File: config.mk
export PLATFORM = asap7
export DESIGN_NAME = ram_arb2
export DESIGN_NICKNAME = d
export VERILOG_FILES = /design/src/rtl/ram_arb2_pkg.sv /design/src/rtl/rr_arb2.sv /design/src/rtl/ram_arb2.sv
export SDC_FILE = /design/constraint.sdc
export NUM_CORES = 1
export LEC_CHECK = 0
export ABC_AREA = 0
export ABC_CLOCK_PERIOD_IN_PS = 390
export BUFFER_PORTS_ARGS = -buffer_cell BUFx2_ASAP7_75t_R
export CAP_MARGIN = 5
export CORE_MARGIN = 2
export CORE_UTILIZATION = 50
export CORNER = BC
export CTS_CLUSTER_DIAMETER = 15
export DETAILED_ROUTE_END_ITERATION = 8
export PLACE_DENSITY_LB_ADDON = 0.05
export SKIP_LAST_GASP = 1
export SLEW_MARGIN = 20
export SYNTH_ARGS = -nofsm -noshare
export SYNTH_HDL_FRONTEND = slang
export SYNTH_HIERARCHICAL = 1
export SYNTH_MINIMUM_KEEP_SIZE = 0
export SYNTH_SLANG_ARGS = --single-unit
File: constraint.sdc
# times in ps, capacitances in fF
create_clock -name clk -period 390 [get_ports clk]
set_clock_uncertainty 10 [all_clocks]
set_input_delay 58.5 -clock clk [delete_from_list [all_inputs] [get_ports clk]]
set_output_delay 58.5 -clock clk [all_outputs]
set_load 2 [all_outputs]
File: src/rtl/ram_arb2_pkg.sv
// Shared defaults and encodings for the two-port RAM arbiter / clear sequencer.
package ram_arb2_pkg;

    localparam int unsigned AW_DEF = 8;
    localparam int unsigned DW_DEF = 32;
    localparam logic [DW_DEF-1:0] CLR_VAL_DEF = '0;

    typedef enum logic {
        CLEAR,
        RUN
    } state_t;

    typedef enum logic {
        PRI_A,
        PRI_B
    } pri_t;

endpackage

File: src/rtl/rr_arb2.sv
// Two-input round-robin grant; priority moves to the loser only when both request.
module rr_arb2
    import ram_arb2_pkg::*;
(
    input  logic clk,
    input  logic rst,
    input  logic en,
    input  logic req_a,
    input  logic req_b,
    output logic gnt_a,
    output logic gnt_b
);

    pri_t pri;
    logic conflict;

    always_comb begin
        conflict = en & req_a & req_b;
        gnt_a    = en & req_a & (~req_b | (pri == PRI_A));
        gnt_b    = en & req_b & (~req_a | (pri == PRI_B));
    end

    always_ff @(posedge clk or negedge rst) begin
        if (!rst) begin
            pri <= PRI_A;
        end else if (conflict) begin
            pri <= (pri == PRI_A) ? PRI_B : PRI_A;
        end
    end

endmodule

File: src/rtl/ram_arb2.sv
// Arbiter and clear sequencer for a 1R/1W synchronous RAM shared by requesters A and B.
module ram_arb2
    import ram_arb2_pkg::*;
#(
    parameter int unsigned     AW      = AW_DEF,
    parameter int unsigned     DW      = DW_DEF,
    parameter logic [DW-1:0]   CLR_VAL = DW'(CLR_VAL_DEF)
) (
    input  logic          clk,
    input  logic          rst,
    input  logic          clr,
    output logic          busy,
    input  logic          a_valid,
    input  logic          b_valid,
    output logic          a_ready,
    output logic          b_ready,
    input  logic          a_we,
    input  logic          b_we,
    input  logic [AW-1:0] a_addr,
    input  logic [AW-1:0] b_addr,
    input  logic [DW-1:0] a_wdata,
    input  logic [DW-1:0] b_wdata,
    output logic          a_rvalid,
    output logic          b_rvalid,
    output logic [DW-1:0] rdata,
    output logic [AW-1:0] ram_raddr,
    input  logic [DW-1:0] ram_rd,
    output logic [AW-1:0] ram_waddr,
    output logic [DW-1:0] ram_wr,
    output logic          ram_we
);

    state_t        state;
    logic [AW-1:0] cnt;
    logic [AW-1:0] raddr_q;
    logic          fwd_q;
    logic [DW-1:0] fwd_data_q;

    logic          run;
    logic          gnt_ra, gnt_rb, gnt_wa, gnt_wb;
    logic          rd_any, wr_any, fwd;
    logic [AW-1:0] rd_addr, wr_addr;
    logic [DW-1:0] wr_data;

    assign run = (state == RUN);

    rr_arb2 u_rd_arb (
        .clk   (clk),
        .rst   (rst),
        .en    (run),
        .req_a (a_valid & ~a_we),
        .req_b (b_valid & ~b_we),
        .gnt_a (gnt_ra),
        .gnt_b (gnt_rb)
    );

    rr_arb2 u_wr_arb (
        .clk   (clk),
        .rst   (rst),
        .en    (run),
        .req_a (a_valid & a_we),
        .req_b (b_valid & b_we),
        .gnt_a (gnt_wa),
        .gnt_b (gnt_wb)
    );

    always_comb begin
        rd_any  = gnt_ra | gnt_rb;
        wr_any  = gnt_wa | gnt_wb;
        rd_addr = gnt_ra ? a_addr : b_addr;
        wr_addr = gnt_wa ? a_addr : b_addr;
        wr_data = gnt_wa ? a_wdata : b_wdata;
        // RAM reads the old word on a same-address collision, so bypass the write data.
        fwd     = rd_any & wr_any & (rd_addr == wr_addr);

        a_ready   = gnt_ra | gnt_wa;
        b_ready   = gnt_rb | gnt_wb;
        busy      = (state == CLEAR);
        ram_we    = ~run | wr_any;
        ram_waddr = run ? wr_addr : cnt;
        ram_wr    = run ? wr_data : CLR_VAL;
        ram_raddr = rd_any ? rd_addr : raddr_q;
        rdata     = fwd_q ? fwd_data_q : ((a_rvalid | b_rvalid) ? ram_rd : '0);
    end

    always_ff @(posedge clk or negedge rst) begin
        if (!rst) begin
            state      <= CLEAR;
            cnt        <= '0;
            raddr_q    <= '0;
            a_rvalid   <= 1'b0;
            b_rvalid   <= 1'b0;
            fwd_q      <= 1'b0;
            fwd_data_q <= '0;
        end else begin
            a_rvalid <= gnt_ra;
            b_rvalid <= gnt_rb;
            fwd_q    <= fwd;
            if (fwd) begin
                fwd_data_q <= wr_data;
            end
            if (rd_any) begin
                raddr_q <= rd_addr;
            end
            case (state)
                CLEAR: begin
                    cnt <= cnt + 1'b1;
                    if (cnt == '1) begin
                        state <= RUN;
                    end
                end
                RUN: begin
                    if (clr) begin
                        state <= CLEAR;
                        cnt   <= '0;
                    end
                end
                default: state <= CLEAR;
            endcase
        end
    end

endmodule

File: asap7_excerpts/config.mk
# From asap7/config.mk (excerpt)
# The design's config.mk overrides what is set with ?=.
export DONT_USE_CELLS          = *x1p*_ASAP7* *xp*_ASAP7*
export DONT_USE_CELLS          += SDF* ICG*
export IO_PLACER_H             ?= M4
export IO_PLACER_V             ?= M5
export PLACE_DENSITY ?= 0.60
export MIN_ROUTING_LAYER       ?= M2
export MIN_CLK_ROUTING_LAYER   ?= M4
export MAX_ROUTING_LAYER       ?= M7
File: asap7_excerpts/tech.lef
# From asap7/lef/asap7_tech_1x_201209.lef (excerpt)
LAYER M2
  TYPE ROUTING ;
  DIRECTION HORIZONTAL ;
  WIDTH 0.018 ;
  PITCH 0.045 0.036 ;
END M2
LAYER M3
  TYPE ROUTING ;
  DIRECTION VERTICAL ;
  PITCH 0.036 ;
  WIDTH 0.018 ;
END M3
LAYER M4
  TYPE ROUTING ;
  DIRECTION HORIZONTAL ;
  PITCH 0.048 ;
  WIDTH 0.024 ;
END M4
LAYER M5
  TYPE ROUTING ;
  DIRECTION VERTICAL ;
  PITCH 0.048 ;
  WIDTH 0.024 ;
END M5
LAYER M6
  TYPE ROUTING ;
  DIRECTION HORIZONTAL ;
  PITCH 0.064 ;
  WIDTH 0.032 ;
END M6
LAYER M7
  TYPE ROUTING ;
  DIRECTION VERTICAL ;
  PITCH 0.064 ;
  WIDTH 0.032 ;
  TYPE ROUTING ;
  DIRECTION VERTICAL ;
END M7
# From asap7/lef/asap7sc7p5t_28_R_1x_220121a.lef (excerpt)
SITE asap7sc7p5t
  CLASS CORE ;
  SIZE 0.054 BY 0.270 ;
END asap7sc7p5t
File: asap7_excerpts/setRC.tcl
# From asap7/setRC.tcl (excerpt)
# Resistance in kohm and capacitance in fF, per um of wire. Final timing uses extracted values instead.
set_layer_rc -layer M2 -resistance 4.62311E-02 -capacitance 1.84542E-01
set_layer_rc -layer M3 -resistance 3.63251E-02 -capacitance 1.53955E-01
set_layer_rc -layer M4 -resistance 2.03083E-02 -capacitance 1.89434E-01
set_layer_rc -layer M5 -resistance 1.93005E-02 -capacitance 1.71593E-01
set_layer_rc -layer M6 -resistance 1.18619E-02 -capacitance 1.76146E-01
set_layer_rc -layer M7 -resistance 1.25311E-02 -capacitance 1.47030E-01
set_wire_rc -signal -resistance 3.23151E-02 -capacitance 1.73323E-01
set_wire_rc -clock -resistance 5.13971E-02 -capacitance 1.44549E-01
File: asap7_excerpts/cells.lib
/* Parts of the Liberty data used for synthesis and timing (excerpt, values as in the source). It
   holds, for a selection of cell families, the type with the most total area after synthesis (run
   1). It also covers part of the worst setup path after layout (run 1). Some of that path's arcs
   have their delay table, with only the index points near the path's slews and loads. Where several
   tables fit an arc's edges, the slowest sets its delay; tables that set no delay on this path are
   left out. Further tables are examples, with their first few index points only. Units and nominal
   conditions, the same in each file, are given once. Other cells, attributes and tables are
   omitted. */
/* asap7/lib/NLDM/asap7sc7p5t_AO_RVT_FF_nldm_211120.lib.gz */
library (asap7sc7p5t_AO_RVT_FF_nldm_211120) {
  delay_model : table_lookup;
  capacitive_load_unit (1,ff);
  leakage_power_unit : "1pW";
  time_unit : "1ps";
  voltage_unit : "1V";
  nom_temperature : 0;
  nom_voltage : 0.77;
  operating_conditions (PVT_0P77V_0C) {
    process : 1;
    temperature : 0;
    voltage : 0.77;
  }
  lu_table_template (delay_template_7x7_x1) {
    variable_1 : input_net_transition;
    variable_2 : total_output_net_capacitance;
  }
  power_lut_template (power_template_7x7_x1) {
    variable_1 : input_transition_time;
    variable_2 : total_output_net_capacitance;
  }
  cell (AOI21x1_ASAP7_75t_R) {
    area : 0.11664;
    leakage_power () {
      value : 80.7926;
    }
    pin (Y) {
      direction : output;
      function : "(!A1 * !B) + (!A2 * !B)";
      timing () {
        related_pin : "A1";
        timing_sense : negative_unate;
        timing_type : combinational;
        cell_fall (delay_template_7x7_x1) {
          index_1 ("40, 80, 160");
          index_2 ("1.44, 2.88");
          values ( \
            "14.7353, 19.315", \
            "18.5546, 24.4104", \
            "23.2146, 30.9291" \
          );
        }
      }
      internal_power () {
        related_pin : "B";
        when : "(!A1 * !A2)";
        rise_power (power_template_7x7_x1) {
          index_1 ("5, 10, 20");
          index_2 ("0.36, 0.72");
          values ( \
            "0.3248, 0.329582", \
            "0.319334, 0.321987", \
            "0.323579, 0.324528" \
          );
        }
      }
    }
    pin (A1) {
      direction : input;
      capacitance : 1.23979;
    }
    pin (A2) {
      direction : input;
      capacitance : 1.08977;
    }
    pin (B) {
      direction : input;
      capacitance : 1.24162;
    }
  }
}
/* asap7/lib/NLDM/asap7sc7p5t_INVBUF_RVT_FF_nldm_220122.lib.gz */
library (asap7sc7p5t_INVBUF_RVT_FF_nldm_211120) {
  lu_table_template (delay_template_7x7_x1) {
    variable_1 : input_net_transition;
    variable_2 : total_output_net_capacitance;
  }
  cell (BUFx2_ASAP7_75t_R) {
    area : 0.0729;
    pin (Y) {
      direction : output;
      function : "A";
      timing () {
        related_pin : "A";
        timing_sense : positive_unate;
        timing_type : combinational;
        cell_rise (delay_template_7x7_x1) {
          index_1 ("20, 40");
          index_2 ("1.44, 2.88, 5.76");
          values ( \
            "17.1077, 19.4002, 23.4934", \
            "20.8177, 23.184, 27.2907" \
          );
        }
      }
    }
    pin (A) {
      direction : input;
      capacitance : 0.577042;
    }
  }
  cell (INVx1_ASAP7_75t_R) {
    area : 0.04374;
    pin (Y) {
      direction : output;
      function : "!A";
      timing () {
        related_pin : "A";
        timing_sense : negative_unate;
        timing_type : combinational;
        cell_fall (delay_template_7x7_x1) {
          index_1 ("5, 10, 20");
          index_2 ("2.88, 5.76, 11.52");
          values ( \
            "9.72935, 16.3992, 29.7051", \
            "11.3697, 17.9746, 31.2557", \
            "14.3589, 21.2492, 34.4354" \
          );
        }
      }
    }
    pin (A) {
      direction : input;
      capacitance : 0.683716;
    }
  }
}
/* asap7/lib/NLDM/asap7sc7p5t_OA_RVT_FF_nldm_211120.lib.gz */
library (asap7sc7p5t_OA_RVT_FF_nldm_211120) {
  lu_table_template (delay_template_7x7_x1) {
    variable_1 : input_net_transition;
    variable_2 : total_output_net_capacitance;
  }
  cell (OA211x2_ASAP7_75t_R) {
    area : 0.11664;
    pin (Y) {
      direction : output;
      function : "(A1 * B * C) + (A2 * B * C)";
      timing () {
        related_pin : "B";
        timing_sense : positive_unate;
        timing_type : combinational;
        when : "(A1 * A2 * C)";
        cell_fall (delay_template_7x7_x1) {
          index_1 ("10, 20, 40");
          index_2 ("11.52, 23.04");
          values ( \
            "42.2793, 56.2518", \
            "45.4664, 59.4371", \
            "52.339, 66.1468" \
          );
        }
      }
    }
    pin (A1) {
      direction : input;
      capacitance : 0.541166;
    }
    pin (A2) {
      direction : input;
      capacitance : 0.570419;
    }
    pin (B) {
      direction : input;
      capacitance : 0.437017;
    }
    pin (C) {
      direction : input;
      capacitance : 0.447261;
    }
  }
}
/* asap7/lib/NLDM/asap7sc7p5t_SIMPLE_RVT_FF_nldm_211120.lib.gz */
library (asap7sc7p5t_SIMPLE_RVT_FF_nldm_250407) {
  lu_table_template (delay_template_7x7) {
    variable_1 : input_net_transition;
    variable_2 : total_output_net_capacitance;
  }
  cell (AND2x2_ASAP7_75t_R) {
    area : 0.08748;
    cell_leakage_power : 91.3895;
    leakage_power () {
      value : 91.3895;
    }
    pin (Y) {
      direction : output;
      function : "(A * B)";
    }
    pin (A) {
      direction : input;
      capacitance : 0.565527;
    }
    pin (B) {
      direction : input;
      capacitance : 0.577011;
    }
  }
  cell (NOR2x1_ASAP7_75t_R) {
    area : 0.08748;
    cell_leakage_power : 45.8729;
    leakage_power () {
      value : 45.8729;
    }
    pin (Y) {
      direction : output;
      function : "(!A * !B)";
      timing () {
        related_pin : "B";
        timing_sense : negative_unate;
        timing_type : combinational;
        cell_rise (delay_template_7x7) {
          index_1 ("20, 40, 80");
          index_2 ("0.72, 1.44");
          values ( \
            "9.11875, 11.9025", \
            "11.4874, 15.1058", \
            "14.5919, 19.3293" \
          );
        }
      }
    }
    pin (A) {
      direction : input;
      capacitance : 1.08944;
    }
    pin (B) {
      direction : input;
      capacitance : 1.10419;
    }
  }
}
/* asap7/lib/NLDM/asap7sc7p5t_SEQ_RVT_FF_nldm_220123.lib */
library (asap7sc7p5t_SEQ_RVT_FF_nldm_220123) {
  lu_table_template (delay_template_7x7) {
    variable_1 : input_net_transition;
    variable_2 : total_output_net_capacitance;
  }
  power_lut_template (passive_power_template_7x1) {
    variable_1 : input_transition_time;
  }
  cell (DFFASRHQNx1_ASAP7_75t_R) {
    area : 0.37908;
    leakage_power () {
      value : 190.671;
    }
    pin (QN) {
      direction : output;
      function : "IQN";
      timing () {
        related_pin : "CLK";
        timing_sense : non_unate;
        timing_type : rising_edge;
        cell_rise (delay_template_7x7) {
          index_1 ("10, 20, 40");
          index_2 ("1.44, 2.88, 5.76");
          values ( \
            "42.001, 47.8334, 57.5094", \
            "44.7092, 50.5411, 60.2201", \
            "48.6359, 54.4694, 64.1477" \
          );
        }
      }
    }
    pin (CLK) {
      direction : input;
      capacitance : 0.503152;
      internal_power () {
        when : "(!D * !RESETN * !SETN * !QN)";
        rise_power (passive_power_template_7x1) {
          index_1 ("5, 10");
          values ( \
            "0.3345, 0.32966" \
          );
        }
      }
    }
    pin (D) {
      direction : input;
      capacitance : 0.623429;
    }
    pin (RESETN) {
      direction : input;
      capacitance : 0.802909;
    }
    pin (SETN) {
      direction : input;
      capacitance : 1.16446;
    }
    ff (IQN,IQNN) {
      clear : "!SETN";
      clocked_on : "CLK";
      next_state : "!D";
      preset : "!RESETN";
    }
  }
}
## Use of the excerpt's cells after synthesis (run 1)

Cells by type:

| cell | number | area of all instances (µm²) |
|---|---|---|
| DFFASRHQNx1 | 54 | 20.470 |
| AOI21x1 | 70 | 8.165 |
| AND2x2 | 43 | 3.762 |
| NOR2x1 | 37 | 3.237 |
| INVx1 | 56 | 2.449 |
| BUFx2 | 33 | 2.406 |
| OA211x2 | 14 | 1.633 |
| types not in the excerpt (25) | 156 | 17.452 |
| total | 463 | 59.574 |

## Worst setup path after layout (run 1), arc by arc

Loads are pin plus wire capacitance. Wire resistance can move a delay away from a plain table lookup.

| launch | value |
|---|---|
| path type | flip-flop to output port |
| clock arrival at the launching flip-flop | 44.1 ps |

Arc by arc:

| cell | arc | transitions | input wire delay (ps) | slew at the input (ps) | fanout | load (fF) | cell delay (ps) | output arrival (ps) |
|---|---|---|---|---|---|---|---|---|
| DFFASRHQNx1 | CLK -> QN | rise -> rise | 0.0 | 21.9 | 2 | 1.46 | 45.1 | 89.2 |
| INVx1 | A -> Y | rise -> fall | 0.1 | 18.4 | 7 | 5.10 | 18.7 | 108.0 |
| OA211x2 | B -> Y | fall -> fall | 1.0 | 29.9 | 23 | 17.99 | 53.5 | 162.4 |
| INVx1 | A -> Y | fall -> rise | 1.2 | 57.1 | 5 | 4.39 | 30.0 | 193.6 |
| BUFx3 | A -> Y | rise -> rise | 0.2 | 40.1 | 25 | 33.19 | 41.8 | 235.7 |
| AOI21x1 | A1 -> Y | rise -> fall | 13.1 | 86.0 | 2 | 2.40 | 22.8 | 271.6 |
| NOR2x1 | B -> Y | fall -> rise | 0.3 | 29.7 | 1 | 0.66 | 10.0 | 281.8 |
| BUFx2 | A -> Y | rise -> rise | 0.1 | 23.3 | 1 | 2.27 | 18.9 | 300.8 |

| end of the path | value |
|---|---|
| data arrival time | 301.1 ps |
| required time | 321.5 ps |
| path slack | 20.4 ps |

==> metrics.md, run 1 <==
| Metric | Value |
|---|---|
| Status | complete, no violations |
| DR vias/cell | 6.80 |
| Clock Path Buffers | 2 |
| First-pass GRT wire length | 2650 µm |
| Number of core rows | 39 |
| Sink Count | between 50 and 60 |
| Tmin final | 370 ps |
| Pwr Density | 4520 mW/mm² |
| Critical path's top delay family | buffers and inverters |
| Hold Crit Class | in2reg |
| Post-synth cell types | 32 |
| Slew headroom | 41.8% |
| Slew Limit Fails | 0 |
| Max Freq | ~2700 MHz |
| RSZ-0062 raised after global routing | false |
| Critical-path cell list | INVx1 -> OA211x2 -> INVx1 -> BUFx3 -> AOI21x1 -> NOR2x1 -> BUFx2 |
| Ys Warns | 34 |
| Num CTS Buffers | 5 |
| Starting Density | 52.1% |
| Syn_area_per_cell | ~0.13 µm² |
| Drt first pass iters | 4 |
| Die width | 14.9 µm |
| Core Area | 114 µm² |
| WP depth | 7 |
| Root buffer cell | BUFx4 |
| Vias in the first global route | 4881 |
| Main synth FF type | DFFASRHQNx1 |
| Die area | 222 µm² |
| Cells on worst reg2reg path | 8 |
| R2r endpoint | fwd_data_q[30] |
| R2R Setup Slk | ~77 ps |
| Yosys top cell by area | DFFASRHQNx1 |
| Largest net degree at the start of global routing | 55 |
| Crit. Startpoint | run |
| End point of the critical path | ram_wr[11] |
| Synth Instances | 463 |
| Leak pwr | 48.0 nW |
| Slowest CP cell | OA211x2 |
| Area Growth Syn to Fin | 30.9% |
| Final setup fails | 0 |
| Worst skew pair latency | 45 ps |
| IO buf count | roughly 200 |
| CP startpoint kind | register |
| Critical Path AT | ~300 ps |
| H-tree levels | 2 |
| Fin. Hold Viols | 0 |
| Slew @ Worst Pin | 186 ps |
| Setup TNS | 0 ps |
| Hold_buf cts | 0 |
| WHS Path Cells | 2 |
| GRT Overall Usage | 9.10% |
| Period utilization | 94.8% |
| Chip height | 14.9 µm |
| Drt drc | 0 |
| VDD IR max | 2.11 mV |
| Worst path bufs/invs | 4 |
| Worst-path clk slew | 22 ps |
| Largest cells by area after synthesis | DFFASRHQNx1 34%, AOI21x1 14%, AO22x1 7.0%, AND2x2 6.3%, AND4x1 5.5% |
| Share of layout cells above drive strength 1 | 43.4% |
| Nets | roughly 800 |
| I/O pins | 205 |
| CTS tree | done |
| Post-Route WL | 1740 µm |
| Crit Path Class | reg2out |
| CP Max Fanout | 25 |
| DP HPWL | about 1400 µm |
| GRT overflow | 0 |
| Most Frequent Cell on Critical Path | INVx1 |
| Mapped cell area | between 50 and 60 µm² |
| Post-CTS Setup Inserts | 0 |
| GP Congestion | 0.566 |
| Drt wl/cell | 2.24 µm |
| Post-synthesis sequential area ratio | roughly a third |
| # resized after CTS | 0 |
| Yosys reg bits | 54 |
| Initial drt markers | 88 |
| Post-route ant nets | 0 |
| Max Cap Viol | 0 |
| RR Startpoint | run |
| Pre-CTS worst setup slack | 45.2 ps |
| Setup ws final | between 20 and 25 ps |
| Yosys top cell area share | 34.4% |
| Synth async-reset ratio | 100% |
| CP endpoint kind | output pin |
| DR vias | 5291 |
| Critical path's largest stage delay | 53 ps |
| Ant. Diodes | 0 |
| Worst EP required | 322 ps |
worst register-to-register path, delay by kind of cell (launching register included):
| kind | cells | stage delay (ps) |
|---|---|---|
| flops | 1 | 45 |
| simple gates | 2 | 55 |
| compound gates | 3 | 98 |
| buf+inv | 3 | 92 |
worst min path at each step:
stage | startpoint | endpoint
2_1_floorplan | fwd_data_q[31] | fwd_data_q[31]
3_3_place_gp | fwd_data_q[14] | fwd_data_q[14]
3_5_place_dp | fwd_data_q[10] | fwd_data_q[10]
4_1_cts | a_addr[4] | raddr_q[4]
5_1_grt | a_addr[4] | raddr_q[4]
6_report | a_addr[4] | raddr_q[4]
cell usage after synthesis, drive strengths merged (3+ instances only):
library cell / number
OA211: 14
OR2: 3
AND2: 43
BUF: 38
NOR2: 37
OAI21: 3
XOR2: 6
INV: 56
DFFASRHQN: 54
NAND2: 18
AO22: 32
AND3: 7
XNOR2: 5
AND4: 32
AO21: 14
TIEHI: 3
OR3: 10
AOI21: 70
OA21: 7
cell type report:
class / instances / area (µm²)
fillers: 654 / 36.3
well taps: 78 / 2.27
flip-flops and latches: 54 / 20.5
repair buffers: 216 / 16.0
tie cells: 54 / 2.36
inverters: 56 / 2.45
clock buffers: 7 / 0.919
multi-input cells: 312 / 33.4
clock inverters: 1 / 0.0875
per-layer routing:
layer,routed length (µm),vias to the layer above,track usage [%]
M4,245,114,5.42
M2,594,2761,18.5
M6,0,0,0
M5,136,0,4.44
M3,763,419,16.7
M7,0,-,0
M1,-,1997,-
flip-flops by register name (all words and copies together) (netlist names):
register,count
raddr_q,8
fwd_q,1
u_wr_arb/pri,1
b_rvalid,1
cnt,8
run,1
u_rd_arb/pri,1
a_rvalid,1
fwd_data_q,32
cells by family (layout without fill, tap and decap cells):
family          after synthesis  in the layout  share of synthesized area, %
xor+xnor                     11             11                          3.03
other cells                   3             54                         0.220
compound gates              149            149                          29.9
flops                        54             54                          34.4
buf+inv                      94            280                          9.28
simple gates                152            152                          23.3
where the power goes:
part           total [mW]  internal [mW]  switching (mW)
Combinational      0.0585         0.0301          0.0285
Clock               0.128         0.0614          0.0668
Sequential          0.166          0.166               0
through the flow:
step	instances	hold WS, ps	area, µm²	power (mW)	util, %
2_1_floorplan	514	28.1	61.8	0.194	-
3_3_place_gp	770	29.2	77.0	0.229	67.4
3_5_place_dp	770	29.4	77.0	0.229	67.4
4_1_cts	778	15.5	78.0	0.354	68.2
5_1_grt	778	14.8	78.0	0.363	68.2
6_report	778	16.2	78.0	0.352	68.2
cells in the final DEF (no fill, tap or decap), types with 3 or more instances in the layout:
cell type / synthesis / final
OAI21x1: 3 / 3
AND4x1: 32 / 32
AO21x1: 14 / 14
XOR2x2: 5 / 5
AND2x2: 43 / 43
DFFASRHQNx1: 54 / 54
BUFx4: 0 / 5
XNOR2x2: 3 / 3
TIEHIx1: 3 / 54
BUFx2: 33 / 204
INVx1: 56 / 56
OA211x2: 14 / 14
AND3x1: 7 / 7
NAND2x1: 18 / 18
NOR2x1: 37 / 37
OA21x2: 7 / 7
AO22x1: 32 / 32
AOI21x1: 70 / 70
OR2x2: 3 / 3
BUFx3: 0 / 11
OR3x1: 10 / 10
No activity file was read; power rests on OpenSTA's default activity.
==> inputs of run 2 (changes only) <==
- CTS_BUF_LIST: default -> BUFx16f_ASAP7_75t_R
==> run 2 against run 1 <==
Largest power group is now clock. Routed wire length rose by 0.40%. Final area rose by 1.0%. Final cell count did not move. Combinational power barely moved. Sequential share of layout area fell by 0.27 points. Critical path depth did not move. Via count fell by 0.25%. Clock power rose by 56%.
==> metrics.md, run 2 (synthesis results as in run 1) <==
| Metric | Value |
|---|---|
| Vias in the first global route | 4876 |
| Drt wl/cell | 2.25 µm |
| Root buffer cell | BUFx16f |
| Final setup fails | 0 |
| Largest register FFs | 32 |
| Slew @ Worst Pin | 190 ps |
| Die area | approximately 220 µm² |
| Placed cells | 770 |
| Non-Filler Instances | 778 |
| CTS tree | done |
| DR vias | around 5.3k |
| Drt drc | 0 |
| Pwr Density | 5410 mW/mm² |
| Most frequent cells in the layout | 204 x BUFx2, 70 x AOI21x1, 56 x INVx1 |
| Reg power frac | between 30% and 40% |
| Chip height | 14.9 µm |
| Hold slack | between 20 and 30 ps |
| Net Sw Frac | 25.5% |
| Layout fillers | 649 |
| I/O pins | 205 |
| Hold Crit Class | reg2reg |
| # resized after CTS | 0 |
| Starting Density | 52.1% |
| CP Max Fanout | 25 |
| Nets | 818 |
| Drt first pass iters | 2 |
| Critical Path AT | 289 ps |
| GRT Overall Usage | 9.13% |
| Setup TNS | 0 ps |
| CP startpoint kind | register |
| Leak pwr | 49.0 nW |
| Pre-CTS worst setup slack | 45.2 ps |
| Post-route ant nets | 0 |
| Worst EP required | approximately 320 ps |
| IO buf count | 204 |
| Final core occ | 68.9% |
| Regs by FF count | fwd_data_q x32, cnt x8, raddr_q x8 |
| Reg with most FFs | fwd_data_q |
| DP HPWL | about 1400 µm |
| Num CTS Buffers | 5 |
| RSZ-0062 raised after global routing | false |
| Sw Pwr | 109 µW |
| Number of core rows | 39 |
| GP Congestion | around 0.57 |
| Slew headroom | 40.6% |
| DR vias/cell | 6.78 |
| Tmin final | 357 ps |
| VDD IR max | ~3.2 mV |
| Largest net degree at the start of global routing | 55 |
| Die width | approximately 15 µm |
| Setup ws final | 32.9 ps |
| Clock Path Buffers | 2 |
| CP endpoint kind | output pin |
| Share of layout cells above drive strength 1 | 43.4% |
| Initial drt markers | 78 |
| Fin. Hold Viols | 0 |
| Sink Count | 54 |
| Worst-path clk slew | 10 ps |
| Slew Limit Fails | 0 |
| Max Cap Viol | 0 |
| H-tree levels | 2 |
| Comb power frac | 13.7% |
| Clock power share | 46.9% |
| First-pass GRT wire length | 2660 µm |
| Status | complete, no violations |
| Max Freq | between 2000 and 3000 MHz |
| Crit Path Class | reg2out |
| Post-Route WL | 1750 µm |
| Hold_buf cts | 0 |
| Ant. Diodes | 0 |
| Commonest non-fill, non-tap cell in the layout | BUFx2 |
| GRT overflow | 0 |
| Core Area | 114 µm² |
| Post-CTS Setup Inserts | 0 |
| P_int | 318 µW |
| Period utilization | 91.6% |
| Area Growth Syn to Fin | 32.3% |
| Worst skew pair latency | around 33 ps |
==> run 2: cell types whose count changed in the layout (fill, tap and decap cells not counted) <==
cell | previous run | this run
BUFx8 | 1 | 0
BUFx4 | 5 | 0
BUFx12 | 1 | 0
INVx2 | 0 | 2
BUFx16f | 0 | 5
==> run 2: area by class of cell <==
type	count	area, µm²	area share, %
multi-input cells	312	33.4	42.5
flip-flops and latches	54	20.5	26.0
repair buffers	216	16.0	20.3
inverters	56	2.45	3.11
tie cells	54	2.36	3.00
well taps	78	2.27	2.89
clock buffers	5	1.60	2.04
clock inverters	3	0.204	0.259
==> run 2: path summary, 6_finish.rpt <==
check	to	start	slack, ps	cells after the start
max in group asynchronous	a_rvalid	rst	283	1
min	fwd_data_q[10]	fwd_data_q[10]	29	1
max reg2reg	fwd_data_q[5]	run	77	8
min reg2reg	fwd_data_q[10]	fwd_data_q[10]	29	1
max	ram_wr[11]	run	33	7
min in group asynchronous	cnt[1]	rst	41	1
==> run 2: power by group through the flow <==
stage | Sequential [mW] | Combinational (mW) | Clock (mW)
2_1_floorplan | 0.171 | 0.0228 | 0
3_3_place_gp | 0.171 | 0.0577 | 0
3_5_place_dp | 0.171 | 0.0582 | 0
4_1_cts | 0.168 | 0.0584 | 0.202
5_1_grt | 0.168 | 0.0614 | 0.207
6_report | 0.168 | 0.0586 | 0.200
==> run 2: metrics by stage <==
step	instance area [µm²]	total power, mW
after floorplan	61.8	0.194
after detailed placement	77.0	0.229
after global routing	78.8	0.436
final	78.8	0.427
after CTS	78.8	0.428
after global placement	77.0	0.229
==> run 2: per-layer routing <==
metal | up-vias | wire [µm] | track usage (%)
M7 | - | 0 | 0
M6 | 0 | 0 | 0
M5 | 0 | 135 | 4.44
M4 | 111 | 246 | 5.42
M3 | 422 | 768 | 16.7
M2 | 2748 | 596 | 18.6
M1 | 1997 | - | -
==> run 2: critical path: stages (launching register included) <==
cell         delay [ps]
DFFASRHQNx1          42
INVx1                19
OA211x2              54
INVx1                30
BUFx3                42
AOI21x1              23
NOR2x1               10
BUFx2                19
==> inputs of run 3 (changes only) <==
- ABC_AREA: 0 -> 1
- CORE_UTILIZATION: 50 -> 52
==> run 3 against run 2 <==
Synthesized cell count rose by 19%. Synthesized area rose by 23%. Final cell count rose by 13%. Fmax rose by 1.2%. Register-to-register slack got worse by 15 ps. Die area rose by 13%. Combinational power rose to 4.2 times the previous value. Critical path depth rose by 2. Clock power barely moved. Worst setup slack improved by 4.2 ps. Power rose by 49%. Global-route usage fell by 0.26 points. Critical path type is now in2out. Largest cell class unchanged.
==> metrics.md, run 3 <==
| Metric | Value |
|---|---|
| Status | complete, no violations |
| IO buf count | 204 |
| Fin. Hold Viols | 0 |
| Nets | 909 |
| Chip height | between 15 and 20 µm |
| Most frequent cells after synthesis | 81 x AO21x1, 73 x AND2x2, 61 x INVx1 |
| Drt drc | 0 |
| GRT overflow | 0 |
| Largest cells by area after synthesis | DFFASRHQNx1 28%, AO21x1 9.6%, NAND3x2 9.5%, AND2x2 8.7%, NAND2x2 7.7% |
| First-pass GRT wire length | 2840 µm |
| Leading cell type by number of instances after synthesis | AO21x1 |
| Sink Count | 54 |
| Slew headroom | a little under two fifths |
| Largest family of logic cells by synthesized area | simple AND/OR/NAND/NOR gates |
| Ant. Diodes | 0 |
| Vias in the first global route | 5380 |
| GP Congestion | 0.558 |
| Hold slack | 34.8 ps |
| CP startpoint kind | primary input |
| GRT Overall Usage | 8.87% |
| Core Area | 137 µm² |
| Crit Path Class | in2out |
| Reg with most FFs | fwd_data_q |
| Drt wl/cell | 2.13 µm |
| Critical Path AT | 284 ps |
| Placed cell area | 89.9 µm² |
| Pre-CTS worst setup slack | 28.9 ps |
| Yosys top cell area share | ~28% |
| Yosys reg bits | 54 |
| Largest net degree at the start of global routing | 55 |
| CP endpoint kind | output pin |
| Post-synthesis adder-cell area fraction | 0% |
| Compound-cell area share of the yosys netlist | 19.1% |
| Setup ws final | 37.1 ps |
| Simple-gate area share of the yosys netlist | 39.2% |
| RR Startpoint | run |
| CTS tree | done |
| WHS Path Cells | 1 |
| Slew Limit Fails | 0 |
| Pwr Density | 6950 mW/mm² |
| Yosys top cell by area | DFFASRHQNx1 |
| Post-CTS Setup Inserts | 0 |
| Period utilization | between 90% and 100% |
| Die width | ~16 µm |
| CP Max Fanout | 34 |
| Leak pwr | about 57 nW |
| Hold_buf cts | 0 |
| Die area | 252 µm² |
| # resized after CTS | 0 |
| Final setup fails | 0 |
| Slew @ Worst Pin | 201 ps |
| DP HPWL | roughly 1600 µm |
| Area Growth Syn to Fin | 24.8% |
| Share of layout cells above drive strength 1 | 50.3% |
| Initial drt markers | approximately 110 |
| R2R Setup Slk | about 60 ps |
| H-tree levels | 2 |
| Worst skew pair latency | 35 ps |
| Final instance area | 91.7 µm² |
| Post-synthesis sequential area ratio | 27.9% |
| R2r endpoint | fwd_data_q[17] |
| Xor-xnor portion of the synthesized cell area | roughly 3.1% |
| Setup TNS | 0 ps |
| Hold Path Origin | u_rd_arb/pri |
| Main synth FF type | DFFASRHQNx1 |
| Max Cap Viol | 0 |
| Starting Density | about 54% |
| Number of core rows | 43 |
| Tmin final | between 300 and 400 ps |
| RSZ-0062 raised after global routing | false |
| VDD IR max | about 3.4 mV |
| Synth async-reset ratio | 100% |
| Regs by FF count | fwd_data_q x32, cnt x8, raddr_q x8 |
| Num CTS Buffers | 5 |
| Post-route ant nets | 0 |
| Cells on worst reg2reg path | 10 |
| Clock Path Buffers | 2 |
| Commonest non-fill, non-tap cell in the layout | BUFx2 |
| Mapped cell area | around 73 µm² |
| I/O pins | 205 |
| Routed wl M3 | 856 µm |
| Most frequent cells in the layout | 204 x BUFx2, 81 x AO21x1, 73 x AND2x2 |
| Hold Crit Class | reg2reg |
| Drt first pass iters | 4 |
| Hold path endpoint | u_rd_arb/pri |
| Post-Route WL | 1870 µm |
| Root buffer cell | BUFx16f |
| DR vias/cell | approximately 6.4 |
| DR vias | 5569 |
| M4 Routed Length | 203 µm |
| Ys Warns | 34 |
| M2 wire length | 649 µm |
| Synth Instances | 550 |
| Max Freq | around 2800 MHz |
| Pwr Total | 637 µW |
| Worst-path clk slew | 11 ps |
| Largest register FFs | 32 |
| Syn_area_per_cell | 0.134 µm² |
| Worst EP required | 322 ps |
| Post-synth cell types | 31 |
## run 3: cell types whose count changed after synthesis, sizes merged, moves of 12 or more
cell | before | now
AO22 | 32 | 2
OAI21 | 3 | 39
NAND2 | 18 | 62
AO21 | 14 | 81
AND4 | 32 | 1
NAND3 | 1 | 36
AOI21 | 70 | 6
AND3 | 7 | 36
OA211 | 14 | 2
AND2 | 43 | 73
NOR2 | 37 | 24
## run 3: worst max path at each step
| stage | startpoint | end | slack (ps) | cells past startpoint |
|---|---|---|---|---|
| after global routing | run | ram_wr[14] | 27 | 7 |
| after global placement | a_valid | fwd_data_q[20] | 34 | 13 |
| final | b_we | ram_wr[14] | 37 | 9 |
| after detailed placement | a_valid | fwd_data_q[17] | 29 | 13 |
| after floorplan | run | fwd_data_q[12] | 37 | 14 |
| after CTS | run | ram_wr[14] | 40 | 7 |
## run 3: report_power, final
| part | switching (mW) | total (mW) | internal, mW |
|---|---|---|---|
| combinational | 0.122 | 0.246 | 0.124 |
| sequential | 0.0181 | 0.189 | 0.171 |
| clock | 0.0818 | 0.202 | 0.120 |
## run 3: layout make-up
cell class	instances	area, µm²
clock inverter	3	0.204
inverter	65	2.96
tie	54	2.36
sequential	54	20.5
fill	752	45.6
clock buffer	5	1.60
timing repair buffer	220	16.4
multi-input combinational	390	45.2
tap	86	2.51
## run 3: worst max-delay path: stages
cell     delay, ps
BUFx2           12
AND2x2          19
INVx1            7
OA211x2         56
INVx2           13
BUFx3           35
AO21x1          35
AND2x2          21
BUFx2           15
## run 3: logic make-up after synthesis
group | count (synthesis)
xor gates and xnor gates | 14
AOI/OAI and AO/OA | 142
other | 3
and+or+nand+nor | 234
DFF | 54
buffers and inverters | 103
## run 3: per-layer routing
| layer | global-route usage, % | vias to the layer above | part of all wire (%) |
|---|---|---|---|
| M5 | 3.89 | 0 | 8.3 |
| M7 | 0 | - | 0 |
| M1 | - | 2164 | - |
| M6 | 0 | 0 | 0 |
| M4 | 4.08 | 128 | 11 |
| M2 | 18.4 | 2922 | 35 |
| M3 | 17.2 | 355 | 46 |
## run 3: stage by stage
| stage | instances | utilization, % |
|---|---|---|
| 6_report | 877 | 66.8 |
| 5_1_grt | 877 | 66.8 |
| 4_1_cts | 877 | 66.8 |
| 3_5_place_dp | 869 | 65.5 |
| 3_3_place_gp | 869 | 65.5 |
| 2_1_floorplan | 601 | - |
